**src/rtl/sprite_compositor.sv**
```systemverilog
// ============================================================================
//  Module   : sprite_compositor
//  Purpose  : Composites NUM_SPR scaled, animated, chroma-keyed sprites over a
//             2x-upscaled background. All layers share one single-port SRAM
//             with one-cycle read latency; layers are read in priority order
//             (sprite 0 first, background last) within one pixel period.
//  Revision : 1.0 - initial release
// ============================================================================
`default_nettype none

module sprite_compositor #(
  parameter int          NUM_SPR     = 2,
  parameter int          ADDR_W      = 17,
  parameter int          BG_BASE     = 0,
  parameter int          BG_W        = 320,
  parameter int          SPR_W       = 64,
  parameter int          SPR_H       = 40,
  parameter int          SCALE_SH    = 1,
  parameter int          FRAMES      = 3,
  parameter int          ANIM_DIV    = 50000000,
  parameter logic [11:0] KEY         = 12'h0F0,
  parameter int          CLK_PER_PIX = 4
) (
  input  logic                        clk,
  input  logic                        reset,
  input  logic                        pixel_tick,
  input  logic                        video_on,
  input  logic [9:0]                  pixel_x,
  input  logic [9:0]                  pixel_y,
  input  logic [NUM_SPR-1:0]          spr_en,
  input  logic [NUM_SPR-1:0]          spr_anim,
  input  logic [10*NUM_SPR-1:0]       spr_x,
  input  logic [10*NUM_SPR-1:0]       spr_y,
  input  logic [ADDR_W*NUM_SPR-1:0]   spr_base,
  output logic [ADDR_W-1:0]           sram_addr,
  input  logic [11:0]                 sram_data,
  output logic [11:0]                 rgb_out,
  output logic                        rgb_valid,
  output logic                        overrun,
  output logic [2*NUM_SPR-1:0]        frame_idx
);

  localparam int LW       = $clog2(NUM_SPR + 1);
  localparam int CW       = (ANIM_DIV > 1) ? $clog2(ANIM_DIV) : 1;
  localparam int SPR_SW   = SPR_W << SCALE_SH;
  localparam int SPR_SH   = SPR_H << SCALE_SH;
  localparam int FRAME_SZ = SPR_W * SPR_H;
  localparam logic [LW-1:0] BG_LAYER = LW'(NUM_SPR);

  localparam logic [1:0] S_IDLE = 2'd0;
  localparam logic [1:0] S_READ = 2'd1;
  localparam logic [1:0] S_DONE = 2'd2;

  // The worst case (all sprites keyed, background last) must fit in a pixel
  if (NUM_SPR + 2 > CLK_PER_PIX) begin : g_budget_err
    $error("sprite_compositor: NUM_SPR+2 exceeds CLK_PER_PIX");
  end

  logic [1:0]           state_q;
  logic [LW-1:0]        lay_q;
  logic [NUM_SPR-1:0]   mask_q;
  logic [9:0]           x_q, y_q;
  logic [2*NUM_SPR-1:0] frame_lat_q;
  logic [2*NUM_SPR-1:0] frame_q;
  logic [CW-1:0]        cnt_q;
  logic [11:0]          rgb_q;
  logic                 valid_q;
  logic                 overrun_q;

  // Cycle 0 works from the live coordinates; later reads use the latched copy
  logic [9:0]           w_cx, w_cy;
  logic [2*NUM_SPR-1:0] w_frm;
  logic [NUM_SPR-1:0]   w_hit;
  logic [ADDR_W-1:0]    w_spr_addr [NUM_SPR];
  logic [ADDR_W-1:0]    w_bg_addr;

  assign w_cx  = pixel_tick ? pixel_x : x_q;
  assign w_cy  = pixel_tick ? pixel_y : y_q;
  assign w_frm = pixel_tick ? frame_q : frame_lat_q;

  assign w_bg_addr = ADDR_W'(BG_BASE + (w_cy >> 1) * BG_W + (w_cx >> 1));

  for (genvar i = 0; i < NUM_SPR; i++) begin : g_spr
    logic [10:0] w_sx, w_sy, w_dx, w_dy, w_px, w_py;
    assign w_px = {1'b0, w_cx};
    assign w_py = {1'b0, w_cy};
    assign w_sx = {1'b0, spr_x[10*i +: 10]};
    assign w_sy = {1'b0, spr_y[10*i +: 10]};
    assign w_dx = w_px - w_sx;
    assign w_dy = w_py - w_sy;
    assign w_hit[i] = spr_en[i]
                      && (w_px >= w_sx) && (w_px < w_sx + 11'(SPR_SW))
                      && (w_py >= w_sy) && (w_py < w_sy + 11'(SPR_SH));
    assign w_spr_addr[i] = spr_base[ADDR_W*i +: ADDR_W]
                           + ADDR_W'(w_frm[2*i +: 2] * FRAME_SZ)
                           + ADDR_W'((w_dy >> SCALE_SH) * SPR_W)
                           + ADDR_W'(w_dx >> SCALE_SH);
  end

  // Highest-priority set layer, background when none remain
  function automatic logic [LW-1:0] prio(input logic [NUM_SPR-1:0] m);
    prio = BG_LAYER;
    for (int i = NUM_SPR - 1; i >= 0; i--)
      if (m[i]) prio = LW'(i);
  endfunction

  logic [NUM_SPR-1:0] w_mask_clr;
  logic [LW-1:0]      w_issue;
  logic               w_resolve;
  logic               w_drive;
  logic [ADDR_W-1:0]  w_issue_addr;

  // Pick the layer to address this cycle and decide whether the pixel resolves
  always_comb begin
    w_issue   = BG_LAYER;
    w_resolve = 1'b0;
    w_drive   = 1'b0;
    for (int i = 0; i < NUM_SPR; i++)
      w_mask_clr[i] = mask_q[i] && (lay_q != LW'(i));
    if (pixel_tick) begin
      w_issue = prio(w_hit);
      w_drive = video_on;
    end else if (state_q == S_READ) begin
      // Next layer is issued speculatively; it is ignored if this one resolves
      w_issue   = prio(w_mask_clr);
      w_resolve = (lay_q == BG_LAYER) || (sram_data != KEY);
      w_drive   = 1'b1;
    end
  end

  // Map the issued layer index onto its SRAM address
  always_comb begin
    w_issue_addr = w_bg_addr;
    for (int i = 0; i < NUM_SPR; i++)
      if (w_issue == LW'(i)) w_issue_addr = w_spr_addr[i];
  end

  assign sram_addr = w_drive ? w_issue_addr : ADDR_W'(BG_BASE);

  // Pixel FSM; a tick always restarts, and is an overrun only mid-read
  // (in DONE the previous pixel has already been delivered)
  always_ff @(posedge clk) begin
    if (reset) begin
      state_q     <= S_IDLE;
      lay_q       <= BG_LAYER;
      mask_q      <= '0;
      x_q         <= '0;
      y_q         <= '0;
      frame_lat_q <= '0;
      rgb_q       <= '0;
      valid_q     <= 1'b0;
      overrun_q   <= 1'b0;
    end else begin
      valid_q <= 1'b0;
      if (pixel_tick) begin
        if (state_q == S_READ) overrun_q <= 1'b1;
        x_q         <= pixel_x;
        y_q         <= pixel_y;
        frame_lat_q <= frame_q;
        mask_q      <= w_hit;
        lay_q       <= w_issue;
        if (video_on) begin
          state_q <= S_READ;
        end else begin
          state_q <= S_DONE;
          rgb_q   <= '0;
          valid_q <= 1'b1;
        end
      end else begin
        case (state_q)
          S_READ: begin
            if (w_resolve) begin
              rgb_q   <= sram_data;
              valid_q <= 1'b1;
              state_q <= S_DONE;
            end else begin
              mask_q <= w_mask_clr;
              lay_q  <= w_issue;
            end
          end
          default: state_q <= S_IDLE;
        endcase
      end
    end
  end

  // Animation timebase: advance enabled sprites once per ANIM_DIV cycles
  always_ff @(posedge clk) begin
    if (reset) begin
      cnt_q   <= '0;
      frame_q <= '0;
    end else if (cnt_q == CW'(ANIM_DIV - 1)) begin
      cnt_q <= '0;
      for (int i = 0; i < NUM_SPR; i++)
        if (spr_anim[i])
          frame_q[2*i +: 2] <= (frame_q[2*i +: 2] == 2'(FRAMES - 1)) ? 2'd0
                               : frame_q[2*i +: 2] + 2'd1;
    end else begin
      cnt_q <= cnt_q + CW'(1);
    end
  end

  assign rgb_out   = rgb_q;
  assign rgb_valid = valid_q;
  assign overrun   = overrun_q;
  assign frame_idx = frame_q;

endmodule

`default_nettype wire
```
**config.mk**
```make
export PLATFORM = asap7
export DESIGN_NAME = sprite_compositor
export DESIGN_NICKNAME = d
export VERILOG_FILES = /design/src/rtl/sprite_compositor.sv
export SDC_FILE = /design/constraint.sdc
export NUM_CORES = 1
export LEC_CHECK = 0
export ABC_AREA = 1
export BUFFER_PORTS_ARGS = -buffer_cell BUFx4_ASAP7_75t_R
export CAP_MARGIN = 20
export CORE_ASPECT_RATIO = 1.75
export CORE_MARGIN = 1
export CORE_UTILIZATION = 50
export CORNER = TC
export DETAILED_ROUTE_END_ITERATION = 10
export GPL_TIMING_DRIVEN = 1
export HOLD_SLACK_MARGIN = 8.0
export PLACE_DENSITY = 0.82
export SLEW_MARGIN = 20
export SYNTH_ARGS = -nofsm -noshare
export SYNTH_HDL_FRONTEND = slang
export SYNTH_SLANG_ARGS = --single-unit
```
**constraint.sdc**
```tcl
# times in ps, capacitances in fF
create_clock -name clk -period 2200 [get_ports clk]
set_clock_uncertainty 20 [all_clocks]
set_input_delay 440 -clock clk [delete_from_list [all_inputs] [get_ports clk]]
set_output_delay 440 -clock clk [all_outputs]
set_load 1 [all_outputs]
```
**asap7_excerpts/config.mk**
```make
# Excerpt of asap7/config.mk
# A value set with ?= is a default, which the design's own settings replace.
export DONT_USE_CELLS          = *x1p*_ASAP7* *xp*_ASAP7*
export DONT_USE_CELLS          += SDF* ICG*
export MIN_ROUTING_LAYER       ?= M2
export MIN_CLK_ROUTING_LAYER   ?= M4
export MAX_ROUTING_LAYER       ?= M7
```
**asap7_excerpts/tech.lef**
```lef
# Excerpt of asap7/lef/asap7_tech_1x_201209.lef
LAYER M1
  TYPE ROUTING ;
  DIRECTION VERTICAL ;
  PITCH 0.036 ;
  WIDTH 0.018 ;
END M1
LAYER M2
  TYPE ROUTING ;
  DIRECTION HORIZONTAL ;
  WIDTH 0.018 ;
  PITCH 0.045 0.036 ;
END M2
LAYER M3
  TYPE ROUTING ;
  DIRECTION VERTICAL ;
  PITCH 0.036 ;
  WIDTH 0.018 ;
END M3
LAYER M4
  TYPE ROUTING ;
  DIRECTION HORIZONTAL ;
  PITCH 0.048 ;
  WIDTH 0.024 ;
END M4
LAYER M5
  TYPE ROUTING ;
  DIRECTION VERTICAL ;
  PITCH 0.048 ;
  WIDTH 0.024 ;
END M5
LAYER M6
  TYPE ROUTING ;
  DIRECTION HORIZONTAL ;
  PITCH 0.064 ;
  WIDTH 0.032 ;
END M6
LAYER M7
  TYPE ROUTING ;
  DIRECTION VERTICAL ;
  PITCH 0.064 ;
  WIDTH 0.032 ;
  TYPE ROUTING ;
  DIRECTION VERTICAL ;
END M7
# Excerpt of asap7/lef/asap7sc7p5t_28_R_1x_220121a.lef
SITE asap7sc7p5t
  CLASS CORE ;
  SIZE 0.054 BY 0.270 ;
END asap7sc7p5t
```
**asap7_excerpts/setRC.tcl**
```tcl
# Excerpt of asap7/setRC.tcl
# Resistance in kohm and capacitance in fF, per um of wire. Final timing uses extracted values instead.
set_layer_rc -layer M2 -resistance 4.62311E-02 -capacitance 1.84542E-01
set_layer_rc -layer M3 -resistance 3.63251E-02 -capacitance 1.53955E-01
set_layer_rc -layer M4 -resistance 2.03083E-02 -capacitance 1.89434E-01
set_layer_rc -layer M5 -resistance 1.93005E-02 -capacitance 1.71593E-01
set_layer_rc -layer M6 -resistance 1.18619E-02 -capacitance 1.76146E-01
set_layer_rc -layer M7 -resistance 1.25311E-02 -capacitance 1.47030E-01
set_wire_rc -signal -resistance 3.23151E-02 -capacitance 1.73323E-01
set_wire_rc -clock -resistance 5.13971E-02 -capacitance 1.44549E-01
```
**asap7_excerpts/cells.lib**
```liberty
/* Parts of the Liberty data used for synthesis and timing (excerpt, values as in the source).
   Cells: for some kinds of gate, the type with the most total area after synthesis (run 1). It also
   covers part of the worst setup path after layout (run 1). Delay tables are given for some arcs of
   that path. Where several tables fit an arc's edges, the slowest sets its delay; tables that set
   no delay on this path are left out. Units and nominal conditions, the same in each file, are
   given once. Everything else is left out. */
/* asap7/lib/NLDM/asap7sc7p5t_AO_RVT_TT_nldm_211120.lib.gz */
library (asap7sc7p5t_AO_RVT_TT_nldm_211120) {
  delay_model : table_lookup;
  capacitive_load_unit (1,ff);
  leakage_power_unit : "1pW";
  time_unit : "1ps";
  voltage_unit : "1V";
  input_threshold_pct_fall : 50;
  input_threshold_pct_rise : 50;
  nom_temperature : 25;
  nom_voltage : 0.7;
  output_threshold_pct_fall : 50;
  output_threshold_pct_rise : 50;
  slew_lower_threshold_pct_fall : 10;
  slew_lower_threshold_pct_rise : 10;
  slew_upper_threshold_pct_fall : 90;
  slew_upper_threshold_pct_rise : 90;
  operating_conditions (PVT_0P7V_25C) {
    process : 1;
    temperature : 25;
    voltage : 0.7;
  }
  lu_table_template (delay_template_7x7_x1) {
    variable_1 : input_net_transition;
    variable_2 : total_output_net_capacitance;
  }
  cell (AOI21x1_ASAP7_75t_R) {
    area : 0.11664;
    pin (Y) {
      direction : output;
      function : "(!A1 * !B) + (!A2 * !B)";
      timing () {
        related_pin : "B";
        timing_sense : negative_unate;
        timing_type : combinational;
        when : "(A1 * !A2)";
        cell_fall (delay_template_7x7_x1) {
          index_1 ("5, 10, 20, 40, 80, 160, 320");
          index_2 ("0.36, 0.72, 1.44, 2.88, 5.76, 11.52, 23.04");
          values ( \
            "5.66255, 6.61559, 8.50153, 12.1318, 19.261, 33.4237, 61.4772", \
            "7.20458, 8.33107, 10.2108, 13.9394, 21.1245, 35.29, 63.1798", \
            "9.29622, 10.8268, 13.32, 17.3159, 24.5138, 38.6495, 66.651", \
            "12.1319, 14.1958, 17.6991, 23.159, 31.7754, 45.9512, 73.7929", \
            "15.9794, 18.7919, 23.5678, 31.1132, 42.687, 60.04, 88.3349", \
            "21.3126, 25.0905, 31.4873, 41.7535, 57.5629, 81.4215, 116.768", \
            "28.3117, 33.3363, 41.7719, 55.6859, 77.2908, 110.072, 158.361" \
          );
        }
      }
    }
    pin (A1) {
      direction : input;
      capacitance : 1.11252;
    }
    pin (A2) {
      direction : input;
      capacitance : 0.963289;
    }
    pin (B) {
      direction : input;
      capacitance : 1.13437;
    }
  }
}
/* asap7/lib/NLDM/asap7sc7p5t_OA_RVT_TT_nldm_211120.lib.gz */
library (asap7sc7p5t_OA_RVT_TT_nldm_211120) {
  lu_table_template (delay_template_7x7_x1) {
    variable_1 : input_net_transition;
    variable_2 : total_output_net_capacitance;
  }
  cell (OA21x2_ASAP7_75t_R) {
    area : 0.10206;
    pin (Y) {
      direction : output;
      function : "(A1 * B) + (A2 * B)";
      timing () {
        related_pin : "A1";
        timing_sense : positive_unate;
        timing_type : combinational;
        cell_fall (delay_template_7x7_x1) {
          index_1 ("5, 10, 20, 40, 80, 160, 320");
          index_2 ("1.44, 2.88, 5.76, 11.52, 23.04, 46.08, 92.16");
          values ( \
            "23.8591, 27.3456, 33.0815, 43.1277, 62.1637, 99.7438, 174.61", \
            "25.1168, 28.5936, 34.3381, 44.4101, 63.4601, 101.034, 175.903", \
            "27.6404, 31.1131, 36.8611, 46.9376, 66.0017, 103.549, 178.44", \
            "32.2388, 35.7356, 41.5246, 51.5884, 70.4543, 108.009, 182.874", \
            "39.1001, 42.8197, 48.804, 59.0562, 78.017, 115.582, 190.418", \
            "49.133, 53.105, 59.41, 69.9982, 89.3092, 126.96, 201.885", \
            "63.2581, 67.6833, 74.4906, 85.5832, 104.962, 142.539, 217.486" \
          );
        }
      }
    }
    pin (A1) {
      direction : input;
      capacitance : 0.554684;
    }
    pin (A2) {
      direction : input;
      capacitance : 0.584891;
    }
    pin (B) {
      direction : input;
      capacitance : 0.572654;
    }
  }
}
/* asap7/lib/NLDM/asap7sc7p5t_SEQ_RVT_TT_nldm_220123.lib */
library (asap7sc7p5t_SEQ_RVT_TT_nldm_220123) {
  cell (DFFHQNx1_ASAP7_75t_R) {
    area : 0.2916;
    leakage_power () {
      value : 229.737;
    }
    pin (QN) {
      direction : output;
      function : "IQN";
    }
    pin (CLK) {
      direction : input;
      capacitance : 0.474736;
    }
    pin (D) {
      direction : input;
      capacitance : 0.558822;
    }
    ff (IQN,IQNN) {
      clocked_on : "CLK";
      next_state : "!D";
    }
  }
}
/* asap7/lib/NLDM/asap7sc7p5t_SIMPLE_RVT_TT_nldm_211120.lib.gz */
library (asap7sc7p5t_SIMPLE_RVT_TT_nldm_211120) {
  cell (NAND2x1_ASAP7_75t_R) {
    area : 0.08748;
    leakage_power () {
      value : 91.2355;
    }
    pin (Y) {
      direction : output;
      function : "(!A) + (!B)";
    }
    pin (A) {
      direction : input;
      capacitance : 0.990183;
    }
    pin (B) {
      direction : input;
      capacitance : 0.990331;
    }
  }
  cell (XOR2x2_ASAP7_75t_R) {
    area : 0.16038;
    leakage_power () {
      value : 239.295;
    }
    pin (Y) {
      direction : output;
      function : "(A * !B) + (!A * B)";
    }
    pin (A) {
      direction : input;
      capacitance : 0.920837;
    }
    pin (B) {
      direction : input;
      capacitance : 0.972031;
    }
  }
}
```
# After elaboration in Yosys (flattened, before gate mapping)
# Index checks and enable logic that the tools add are counted.
dict set report classes {
  addsub 18
  mul 3
  n_lt_le_gt_ge 8
  n_eq_ne 11
  n_mux 36
  reduce_logical 21
}
# cell count
set op_table {}
lappend op_table {{17-bit 2-to-1 mux} 3}
lappend op_table {{12-bit 2-to-1 mux} 4}
lappend op_table {{10-bit by 11-bit less-than comparator with 1-bit output} 4}
lappend op_table {{10-bit by 10-bit subtractor with 11-bit output} 4}
lappend op_table {{10-bit >= comparator} 4}
lappend op_table {{2-bit 2-to-1 mux} 18}
lappend op_table {{17-bit by 10-bit adder with 17-bit output} 2}
lappend op_table {{17-bit by 14-bit adder with 17-bit output} 2}
lappend op_table {{17-bit by 16-bit adder with 17-bit output} 2}
lappend op_table {{26-bit by 1-bit adder with 26-bit output (second input constant)} 1}
lappend op_table {{26-bit == test (second input constant)} 1}
lappend op_table {{10-bit by 7-bit adder with 11-bit output (second input constant)} 2}
lappend op_table {{10-bit by 8-bit adder with 11-bit output (second input constant)} 2}
lappend op_table {{10-bit 2-to-1 mux} 2}
lappend op_table {{17-bit by 9-bit adder with 17-bit output} 1}
lappend op_table {{12-bit by 8-bit != test with 1-bit output (second input constant)} 1}
lappend op_table {{9-bit by 3-bit multiplier with 11-bit output (second input constant)} 1}
lappend op_table {{1-bit logical AND} 10}
lappend op_table {{2-bit by 3-bit multiplier with 5-bit output (second input constant)} 2}
lappend op_table {{1-bit 2-to-1 mux} 8}
lappend op_table {{2-bit AND reduction} 4}
lappend op_table {{2-bit == test (second input constant)} 3}
lappend op_table {{2-bit nonzero test} 3}
lappend op_table {{2-bit by 1-bit adder with 2-bit output (second input constant)} 2}
lappend op_table {{other kinds (9)} 11}
dict set report totals {
  ff_bits 74
  input_bits 114
  out_inout_bits 35
  elab_cells 109
}

# Logic depth before layout (Yosys ltp)
# Gate-level depths: netlist (run 1).
dict set report logic_depth {
  word_depth 13
  mapped_depth 30
  mapped_depth_nobuf 28
}

# Worst setup path after synthesis (run 1)
# No wires, ideal clock.
dict set report synth_path {
  kind {input -> output}
  from {input port pixel_tick}
  to {output port sram_addr[15]}
  arrival_ps 1145.8
  required_time_ps 1740.0
  setup_slack_ps 594.2
  path_stages 27
  n_path_buf 4
  path_cell_list {BUFx12f -> BUFx12f -> BUFx3 -> NOR2x1 -> AO21x1 -> BUFx2 -> FAx1 -> FAx1 -> INVx1 -> NOR2x1 -> OA21x2 -> OR3x1 -> OA21x2 -> NAND2x1 -> AO22x1 -> FAx1 -> FAx1 -> INVx1 -> NOR2x1 -> NOR2x1 -> INVx1 -> AND2x2 -> AO21x1 -> INVx1 -> AOI21x1 -> OAI21x1 -> AOI21x1}
}
dict set report synth_via {
  elab_cells_between_ends 42
  cone_classes {11 x add/sub; 3 x mul; 8 x order compare; 1 x eq/ne; 10 x mux; 9 x reduce/logical}
}
# element line
set synth_lines {}
lappend synth_lines {{from (decl)} 26} ;# input logic pixel_tick,
lappend synth_lines {{10-bit 2-to-1 mux *} -}
lappend synth_lines {{net w_cy[1]} 71} ;# logic [9:0] w_cx, w_cy;
lappend synth_lines {{parallel branches: the longest is 8 deep, another holds 17-bit by 16-bit adder with 17-bit output} -}
lappend synth_lines {{17-bit 2-to-1 mux *} 135} ;# if (w_issue == LW'(i)) w_issue_addr = w_spr_addr[i];
lappend synth_lines {{17-bit 2-to-1 mux *} 138} ;# assign sram_addr = w_drive ? w_issue_addr : ADDR_W'(BG_BASE);
lappend synth_lines {{to (decl)} 35} ;# output logic [ADDR_W-1:0] sram_addr,
# Mark *: on every way through the listed nets, which the timed path passes.

# Final worst setup path (run 1)
dict set report layout_path {
  from {input port pixel_tick}
  to {output port sram_addr[8]}
}
dict set report layout_via {
  elab_chain_len 13
  elab_cells_between_ends 37
  cone_classes {9 x add/sub; 1 x mul; 8 x order compare; 1 x eq/ne; 9 x mux; 9 x reduce/logical}
}
# element line
set layout_lines {}
lappend layout_lines {{parallel branches: the longest is 12 deep, another holds 17-bit by 16-bit adder with 17-bit output} -}
lappend layout_lines {{17-bit 2-to-1 mux *} 138}
# Mark *: on every way between the ends.

# The excerpt's cells in the synthesized netlist (run 1)
# lib_cell count area_um2
set synth_cells_by_type {}
lappend synth_cells_by_type {DFFHQNx1 74 21.578}
lappend synth_cells_by_type {NAND2x1 153 13.384}
lappend synth_cells_by_type {XOR2x2 78 12.510}
lappend synth_cells_by_type {AOI21x1 95 11.081}
lappend synth_cells_by_type {OA21x2 44 4.491}
lappend synth_cells_by_type {{other types (41)} 974 88.180}
lappend synth_cells_by_type {total 1418 151.224}

# Slew, load and delay along the final worst setup path (run 1)
# With extracted wires. A load is pins plus wire; the timer also models wire resistance, so a delay can differ from the table's value at that load.
dict set report layout_launch {
  kind {input -> output}
  port_arrival_ps 440.0
}
# lib_cell pins edges wire_delay_in_ps input_slew_ps fanout load_fF arc_delay_ps
set layout_path_arcs {}
lappend layout_path_arcs {BUFx4 {A -> Y} {rise -> rise} 0.1 0.2 53 60.26 63.4}
lappend layout_path_arcs {NOR2x1 {B -> Y} {rise -> fall} 32.2 182.3 1 0.65 27.5}
lappend layout_path_arcs {AO21x1 {B -> Y} {fall -> fall} 0.0 31.9 7 8.43 53.4}
lappend layout_path_arcs {FAx1 {B -> CON} {fall -> rise} 1.2 66.1 3 3.71 64.0}
lappend layout_path_arcs {FAx1 {CI -> CON} {rise -> fall} 0.2 88.8 1 0.67 32.5}
lappend layout_path_arcs {INVx1 {A -> Y} {fall -> rise} 0.0 38.6 2 2.14 23.9}
lappend layout_path_arcs {NOR2x1 {A -> Y} {rise -> fall} 0.2 28.6 1 0.69 15.4}
lappend layout_path_arcs {OA21x2 {A1 -> Y} {fall -> fall} 0.1 14.5 1 0.65 24.3}
lappend layout_path_arcs {OR3x1 {A -> Y} {fall -> fall} 0.0 8.6 1 0.61 25.9}
lappend layout_path_arcs {OA21x2 {B -> Y} {fall -> fall} 0.0 11.1 2 2.14 20.5}
lappend layout_path_arcs {NAND2x1 {B -> Y} {fall -> rise} 0.2 17.1 1 0.48 11.3}
lappend layout_path_arcs {AO22x1 {B1 -> Y} {rise -> rise} 0.0 15.1 1 1.55 26.7}
lappend layout_path_arcs {FAx1 {CI -> CON} {rise -> fall} 0.1 22.1 2 1.52 24.3}
lappend layout_path_arcs {AND3x1 {C -> Y} {fall -> fall} 0.1 39.6 1 0.65 25.6}
lappend layout_path_arcs {OA21x2 {B -> Y} {fall -> fall} 0.1 8.7 1 0.59 16.5}
lappend layout_path_arcs {OA211x2 {C -> Y} {fall -> fall} 0.0 8.4 1 1.52 38.3}
lappend layout_path_arcs {OAI21x1 {B -> Y} {fall -> rise} 0.2 15.6 2 1.72 11.5}
lappend layout_path_arcs {AO21x1 {A2 -> Y} {rise -> rise} 0.1 23.8 19 21.44 101.4}
lappend layout_path_arcs {NOR2x2 {B -> Y} {rise -> fall} 4.3 203.8 14 16.00 82.6}
lappend layout_path_arcs {INVx2 {A -> Y} {fall -> rise} 0.8 105.4 6 7.02 45.8}
lappend layout_path_arcs {AO21x1 {B -> Y} {rise -> rise} 1.1 57.3 1 1.21 27.2}
lappend layout_path_arcs {AOI21x1 {B -> Y} {rise -> fall} 0.1 16.2 1 0.57 9.3}
lappend layout_path_arcs {OA21x2 {A1 -> Y} {fall -> fall} 0.0 13.3 1 0.56 23.8}
lappend layout_path_arcs {BUFx4 {A -> Y} {fall -> fall} 0.0 9.2 1 1.10 25.4}
dict set report layout_capture {
  arrival_ps 1301.7
  required_time_ps 1740.0
  setup_slack_ps 438.3
}

==> metrics, run 1 <==
status finished clean; Post-Route Setup TNS 0 ps; ANT cells 0; CTS root buf BUFx8; Static Leak roughly 140 nW; CTS max path bufs 2; worst hold path class register to register; Worst Hold Depth 2; Total Routed Length 3.207 mm; Crit path required time 1740 ps; final hold vios 0; H-tree depth 3; Worst-Skew Late Latency 54 ps; routed len/inst around 1.9 um; Arrival @ worst endpoint 1302 ps; XOR/XNOR share of the synthesized area 0.1018; DRC errors left 0; Yosys top cell by area DFFHQNx1; #FFs+latches synth 74; Critical Path Sink Type output port; largest net degree at the start of global routing 54; fmax between 500 and 600 MHz; TritonCTS clock tree built; post-synthesis simple-gate area fraction 0.3212; die area 378.7 sq um; num rows 84; Clock transition at path regs 16 ps; synthesized instance count between 1000 and 1500; share of post-route cells with drive strength above 1 0.2912; CP Launch Type input port; Syn Area/Cell 0.1066 sq um; Nets approximately 1700; relative slew slack 0.2568; Final Wtd Congestion 0.6292; Final HPWL DP 2.860 mm; Seq/Total Area, Yosys 0.1427; final core utilization 0.5743; M2 WL 1.044 mm; final cell count without fillers 1717; Area growth syn-to-layout 12.56%; RSZ-0062 raised after global routing false; vias in the first global route 11100; vias ~11000; number of DRC markers in iteration 0 roughly 180; M4 wire length 305 um; pre-CTS setup slack 438.6 ps; compound-cell area share of the yosys netlist 0.2626; R2R depth 18; cts hold-fix bufs 0; Synth warnings 1; DR vias/cell around 6.7; Total GRT Usage 0.1040; M3 WL 1.721 mm; Synth area leaders DFFHQNx1 (14%), NAND2x1 (8.9%), XOR2x2 (8.3%); post-synthesis cell type count 46; crit-path max FO 53; CTS Buf Count 9; Placed Instance Area 167.6 sq um; Final setup viols 0; post-synth design cell area 151.2 sq um; Die Y-Extent 25.01 um; design area 170.2 sq um; post-synthesis adder-cell area fraction 0.06055; FF-to-FF setup slack 1529 ps; Top Ports between 100 and 150; Resized Gates After CTS 0; total core area approximately 300 sq um; Worst Max-Slew Pin Slew between 200 and 250 ps; Die W around 15 um; peak supply drop 0.0005501 V; post-synth top area share 0.1427; post-route ant nets 0; TritonRoute pass-1 iters 4; max-slew violations 0; Setup Fix Bufs, Post-CTS 0; clock sinks 74; Syn Nets 1573; kind of critical path input port to output port; post-layout min period 1762 ps; final worst setup slack 438.3 ps; first-pass GRT wire length 5.087 mm; Async SR Flop Fraction 0; Initial Utilization 0.5102; final period utilization 0.8008; Buffers on Ports 148; main combinational cell family by area after synthesis simple AND/OR/NAND/NOR gates; top_reg_cell synth DFFHQNx1; max-cap violations 0; pwr dens 1607 nW/um^2; Remaining Overflow, GRT 0; DP Cell Count 1701
==> registers in the layout (all words and copies together), names as in the netlist, 2 cells and up <==
| name | flops |
|---|---|
| cnt_q | 26 |
| rgb_out | 12 |
| x_q | 10 |
| y_q | 10 |
| frame_idx | 4 |
| frame_lat_q | 4 |
| lay_q | 2 |
| mask_q | 2 |
| state_q | 2 |
==> layout by cell type (no fill, tap or decap), types with 41 or more instances in the layout <==
master | netlist | layout
DFFHQNx1 | 74 | 74
AO21x1 | 81 | 81
AND3x1 | 51 | 51
FAx1 | 41 | 41
NAND2x1 | 153 | 153
OA21x2 | 44 | 44
AOI21x1 | 95 | 95
AND2x2 | 90 | 90
NOR2x1 | 137 | 137
BUFx4 | 0 | 148
XOR2x2 | 78 | 78
OAI21x1 | 103 | 103
INVx1 | 279 | 279
==> cell usage after synthesis, types with 41 or more instances <==
master    instances
INVx1           279
NAND2x1         153
NOR2x1          137
OAI21x1         103
AOI21x1          95
AND2x2           90
AO21x1           81
XOR2x2           78
DFFHQNx1         74
AND3x1           51
OA21x2           44
FAx1             41
==> power breakdown <==
group	leakage (nW)	total [mW]	switching, mW	internal, mW
clock network	3.67	0.0373	0.0155	0.0217
logic	116	0.194	0.108	0.0858
registers	16.4	0.0421	0.000642	0.0414
==> critical path, cell delays in order <==
cell and delay [ps]:
BUFx4 63, NOR2x1 27, AO21x1 53, FAx1 64, FAx1 32, INVx1 24
NOR2x1 15, OA21x2 24, OR3x1 26, OA21x2 20, NAND2x1 11, AO22x1 27
FAx1 24, AND3x1 26, OA21x2 16, OA211x2 38, OAI21x1 12, AO21x1 101
NOR2x2 83, INVx2 46, AO21x1 27, AOI21x1 9, OA21x2 24, BUFx4 25
==> cell type report <==
type | count | area [sq um]
clock inverters | 4 | 0.3645
multi-input cells | 1018 | 112.8
inverters | 293 | 13.15
well taps | 168 | 4.899
flip-flops and latches | 74 | 21.58
clock buffers | 12 | 2.289
repair buffers | 148 | 15.10
fillers | 1614 | 126.2
==> layer usage <==
metal | share of wire | vias up | GRT usage
M1 | - | 4644 | -
M2 | 0.33 | 6160 | 0.2081
M3 | 0.54 | 570 | 0.2373
M4 | 0.095 | 90 | 0.02367
M5 | 0.042 | 0 | 0.03007
M6 | 0 | 0 | 0
M7 | 0 | - | 0
==> path summary, 6_finish.rpt <==
kind / start / end
setup / recovery: pixel_tick / sram_addr[8]
hold / removal: cnt_q[5] / cnt_q[5]
setup reg to reg: y_q[1] / lay_q[0]
hold reg to reg: cnt_q[5] / cnt_q[5]
==> cells by family (layout without fill, tap and decap cells) <==
group	Yosys count	in the layout
buf+inv	326	457
flops	74	74
simple gates	514	514
xor+xnor	96	96
fa+ha+maj	47	47
compound gates	361	361
==> per-stage QoR <==
stage / hold WS, ps / total power [mW]
after floorplan: 42.21 / 0.2149
after global placement: 43.86 / 0.2351
after detailed placement: 45.07 / 0.2372
after CTS: 45.80 / 0.2736
after global routing: 48.65 / 0.2834
final: 45.33 / 0.2736
(Power assumes the default switching activity.)
==> run 2: changes to the inputs <==
==> constraint.sdc (replaced) <==
# times in ps, capacitances in fF
create_clock -name clk -period 1690 [get_ports clk]
set_clock_uncertainty 20 [all_clocks]
set_input_delay 338 -clock clk [delete_from_list [all_inputs] [get_ports clk]]
set_output_delay 338 -clock clk [all_outputs]
set_load 1 [all_outputs]
==> run 2 against run 1 <==
Net effect:
- via count shrank 0.10%
- design area grew 0.32%
- sequential cell count is the same
- sequential share of layout area is essentially flat
- setup slack lost 310 ps
- largest cell class unchanged
==> metrics, run 2 (synthesis results as in run 1) <==
worst hold path class register to register; CTS max path bufs 2; share of post-route cells with drive strength above 1 0.2916; CTS root buf BUFx8; Area growth syn-to-layout 12.92%; crit-path max FO 53; Top Ports 149; kind of critical path input port to output port; Buffers on Ports 148; final worst setup slack 125.2 ps; Static Leak 137.0 nW; max reg flops 26; CTS Buf Count 9; max-cap violations 0; FF-to-FF setup slack 1049 ps; Total Routed Length 3.271 mm; M4 wire length 304 um; Total GRT Usage 0.1062; Setup Fix Bufs, Post-CTS 0; largest net degree at the start of global routing 54; most frequent cells in the layout INVx1 (279), NAND2x1 (153), BUFx4 (148), NOR2x1 (137), OAI21x1 (103); max-slew violations 0; clock sinks 74; Resized Gates After CTS 0; design area 170.8 sq um; post-layout min period 1565 ps; number of DRC markers in iteration 0 187; post-route ant nets 0; hold_sp cnt_q[5]; Initial Utilization 0.5102; Crit path required time 1332 ps; DR vias/cell 6.666; final core utilization 0.5762; status finished clean; reg-to-reg endpoint lay_q[0]; ANT cells 0; R2R depth 19; Final Wtd Congestion 0.6038; most common cell after layout, fill and taps aside INVx1; Final setup viols 0; relative slew slack 0.2901; Nets 1700; Clock transition at path regs 16 ps; Arrival @ worst endpoint 1207 ps; num rows 84; first-pass GRT wire length 5.193 mm; fmax 639.1 MHz; Worst Hold Depth 2; H-tree depth 3; Hold EP cnt_q[5]; Worst R2R Start y_q[1]; pwr dens 2133 nW/um^2; largest reg by FF count cnt_q; routed len/inst between 1.5 and 2 um; Worst Max-Slew Pin Slew 227.2 ps; Layout fillers approximately 1600; die area approximately 380 sq um; DRC errors left 0; vias in the first global route around 11000; M2 WL 1.062 mm; final period utilization 0.9259; total core area ~300 sq um; RSZ-0062 raised after global routing false; final hold vios 0; Critical Path Sink Type output port; Post-Route Setup TNS 0 ps; Final HPWL DP 2.905 mm; Remaining Overflow, GRT 0; pre-CTS setup slack 147.4 ps; cts hold-fix bufs 0; vias 11450; CP Launch Type input port; TritonRoute pass-1 iters 4; Die W 15.15 um; M3 WL approximately 1.8 mm; Worst-Skew Late Latency approximately 54 ps; Die Y-Extent 25.01 um; crit path from pixel_tick; TritonCTS clock tree built; Placed Instance Area 167.7 sq um; peak supply drop 0.0007504 V
run 2: changes by cell type in the layout (fill, tap and decap cells not counted):
cell    delta
BUFx24     +1
BUFx3      +1
BUFx10     +1
BUFx2      -1
INVx6      -1
run 2: worst max-delay path: stages:
cell	delay [ps]
BUFx4	63
INVx8	45
NOR2x1	19
AO21x1	30
NAND2x1	16
FAx1	47
FAx1	32
INVx1	24
NOR2x1	16
OA21x2	25
OR3x1	26
OA21x2	21
NAND2x1	11
AO22x1	28
FAx1	91
FAx1	107
INVx1	31
NOR2x1	24
OAI21x1	26
NOR2x1	27
AOI21x1	22
INVx1	14
OAI21x1	15
NAND2x1	12
OAI21x1	15
AOI21x1	13
BUFx4	29
run 2: worst max-delay path by stage:
| stage | slack [ps] | endpoint |
|---|---|---|
| after floorplan | 288 | sram_addr[15] |
| after global placement | 169 | sram_addr[15] |
| after detailed placement | 147 | sram_addr[16] |
| after CTS | 145 | sram_addr[16] |
| after global routing | 85 | sram_addr[16] |
| final | 125 | sram_addr[16] |
run 2: power by group:
part | switching (mW) | leakage (nW) | internal [mW] | total, mW
Clock | 0.0203 | 4.48 | 0.0356 | 0.0559
Combinational | 0.142 | 116 | 0.112 | 0.254
Sequential | 0.000851 | 16.4 | 0.0540 | 0.0548
Total | 0.163 | 137 | 0.201 | 0.364
run 2: final cells by class:
cell class | count | area (sq um) | share of cell area
multi-input cells | 1018 | 112.8 | 0.6608
flip-flops and latches | 74 | 21.58 | 0.1264
repair buffers | 149 | 15.19 | 0.08897
inverters | 293 | 13.15 | 0.07702
well taps | 168 | 4.899 | 0.02869
clock buffers | 13 | 2.858 | 0.01673
clock inverters | 3 | 0.2479 | 0.001452
run 2: through the flow:
step / total power, mW / hold slack (ps) / std cells
final: 0.3643 / 45.23 / 1718
after global routing: 0.3766 / 48.71 / 1718
after CTS: 0.3636 / 45.72 / 1718
after detailed placement: 0.3089 / 45.39 / 1702
after global placement: 0.3058 / 44.19 / 1702
after floorplan: 0.2797 / 42.21 / 1418
run 2: metal layers:
metal  global-route usage  share of wire
M2                 0.2081           0.32
M3                 0.2476           0.55
M4                0.02619          0.093
M5                0.02633          0.034
M6                      0              0
M7                      0              0
==> run 3: changes to the inputs <==
--- a/config.mk
+++ b/config.mk
@@ -16,6 +16,7 @@
 export GPL_TIMING_DRIVEN = 1
 export HOLD_SLACK_MARGIN = 8.0
 export PLACE_DENSITY = 0.82
+export RECOVER_POWER = 50
 export SLEW_MARGIN = 20
 export SYNTH_ARGS = -nofsm -noshare
 export SYNTH_HDL_FRONTEND = slang
==> run 3 against run 2 <==
Net effect:
- worst hold slack is essentially flat
- global-route usage stayed put
- non-clock buffer count unchanged
- maximum frequency grew 0.30%
- critical path type unchanged
- die area unchanged
- wire length is 0.28% higher
- power about the same
- clock-buffer cell count did not move
- register-to-register slack is essentially flat
- via count decreased by 0.12%
- design area decreased by 0.12%
- largest power group unchanged
==> metrics, run 3 (synthesis results as in run 1) <==
status finished clean; switching share of power 0.4469; multi-input combinational cell area 112.7 sq um; CTS Buf Count 9; die area 378.7 sq um; CP Launch Type input port; relative slew slack 0.2833; Die Y-Extent about 25 um; Final Wtd Congestion around 0.60; DR vias/cell 6.658; post-layout min period 1560 ps; most frequent cells in the layout INVx1 (279), NAND2x1 (153), BUFx4 (147), NOR2x1 (140), OAI21x1 (103); vias ~11000; Final HPWL DP roughly 2.9 mm; CTS max path bufs 2; pwr dens between 2000 and 2500 nW/um^2; Resized Gates After CTS 0; CP max-delay cell FAx1; number of DRC markers in iteration 0 197; TritonCTS clock tree built; largest net degree at the start of global routing 54; Placed Instance Area 167.7 sq um; design area ~170 sq um; crit-path max FO 53; largest reg by FF count cnt_q; cts hold-fix bufs 0; max-slew violations 0; ANT cells 0; Die W 15.15 um; max reg flops 26; fmax 641.0 MHz; kind of critical path input port to output port; combinational share of power 0.696; Layout fillers roughly 1600; Remaining Overflow, GRT 0; vias in the first global route 11240; Top Ports 149; DRC errors left 0; num rows 84; Worst-Skew Late Latency between 50 and 60 ps; final hold vios 0; Crit path required time 1332 ps; Critical Path Sink Type output port; RSZ-0062 raised after global routing false; Flop pwr share 0.151; Total Routed Length 3.280 mm; Area growth syn-to-layout 12.78%; register area between 20 and 25 sq um; Static Leak 136.7 nW; post-route ant nets 0; Total GRT Usage 0.1062; CTS root buf BUFx8; max-cap violations 0; clock sinks 74; Final setup viols 0; max incr delay on CP 107 ps; Nets 1700; Arrival @ worst endpoint 1202 ps; Int Pwr 201.2 uW; Setup Fix Bufs, Post-CTS 0; Clock transition at path regs roughly 17 ps; first-pass GRT wire length ~5.2 mm; H-tree depth 3; total core area 296.4 sq um; peak supply drop ~0.00075 V; final period utilization 0.9232; Design Power 364.1 uW; Worst Max-Slew Pin Slew 229.4 ps; most common cell after layout, fill and taps aside INVx1; clock power share 0.154; TritonRoute pass-1 iters 4; worst hold path class register to register; routed len/inst around 1.9 um; share of post-route cells with drive strength above 1 0.2897; Post-Route Setup TNS 0 ps; P_sw 162.7 uW; Buffers on Ports between 100 and 150; Initial Utilization 0.5102
[run 3: cell types whose count changed in the layout (fill, tap and decap cells not counted)]
cell    delta
NOR2x2     -3
NOR2x1     +3
BUFx2      +1
BUFx4      -1
[run 3: power groups by stage]
stage / logic [mW] / clock network (mW) / registers (mW)
after CTS: 0.253 / 0.0561 / 0.0549
after floorplan: 0.223 / 0 / 0.0565
final: 0.253 / 0.0559 / 0.0548
after global placement: 0.249 / 0 / 0.0565
after global routing: 0.264 / 0.0576 / 0.0548
after detailed placement: 0.252 / 0 / 0.0566
[run 3: worst paths after layout]
kind	end	slack [ps]	from	depth (start not counted)
max	sram_addr[16]	130	pixel_tick	27
min	cnt_q[5]	45	cnt_q[5]	2
max reg2reg	lay_q[0]	1050	y_q[1]	19
min reg2reg	cnt_q[5]	45	cnt_q[5]	2
[run 3: cell type report]
type                       count  area share
clock buffer                  13     0.01675
clock inverter                 3    0.001453
inverter                     293     0.07711
multi-input combinational   1018      0.6605
sequential                    74      0.1265
tap                          168     0.02872
timing repair buffer         149     0.08890
[run 3: routing by layer]
layer / GRT usage / routed length, um / share of wire / vias up
M1: - / - / - / 4648
M2: 0.2081 / 1062 / 0.32 / 6197
M3: 0.2476 / 1797 / 0.55 / 504
M4: 0.02619 / 307 / 0.094 / 87
M5: 0.02633 / 112 / 0.034 / 2
M6: 0 / 0 / 0 / 0
M7: 0 / 0 / 0 / -
[run 3: through the flow]
step	std cells	worst slack, ps	hold slack [ps]	utilization
global placement	1702	169.5	44.19	0.5657
detailed placement	1702	147.4	45.39	0.5657
global route	1718	86.77	48.71	0.5755
finish	1718	129.9	45.22	0.5755
floorplan	1418	288.2	42.21	-
CTS	1718	145.3	45.72	0.5762
[run 3: worst max-delay path, delay by kind of cell]
family	cells	cell delay, ps
adder cells (fa/ha/maj)	4	277
AO/OA/AOI/OAI	9	194
AND/OR/NAND/NOR	8	151
buffers and inverters	6	206
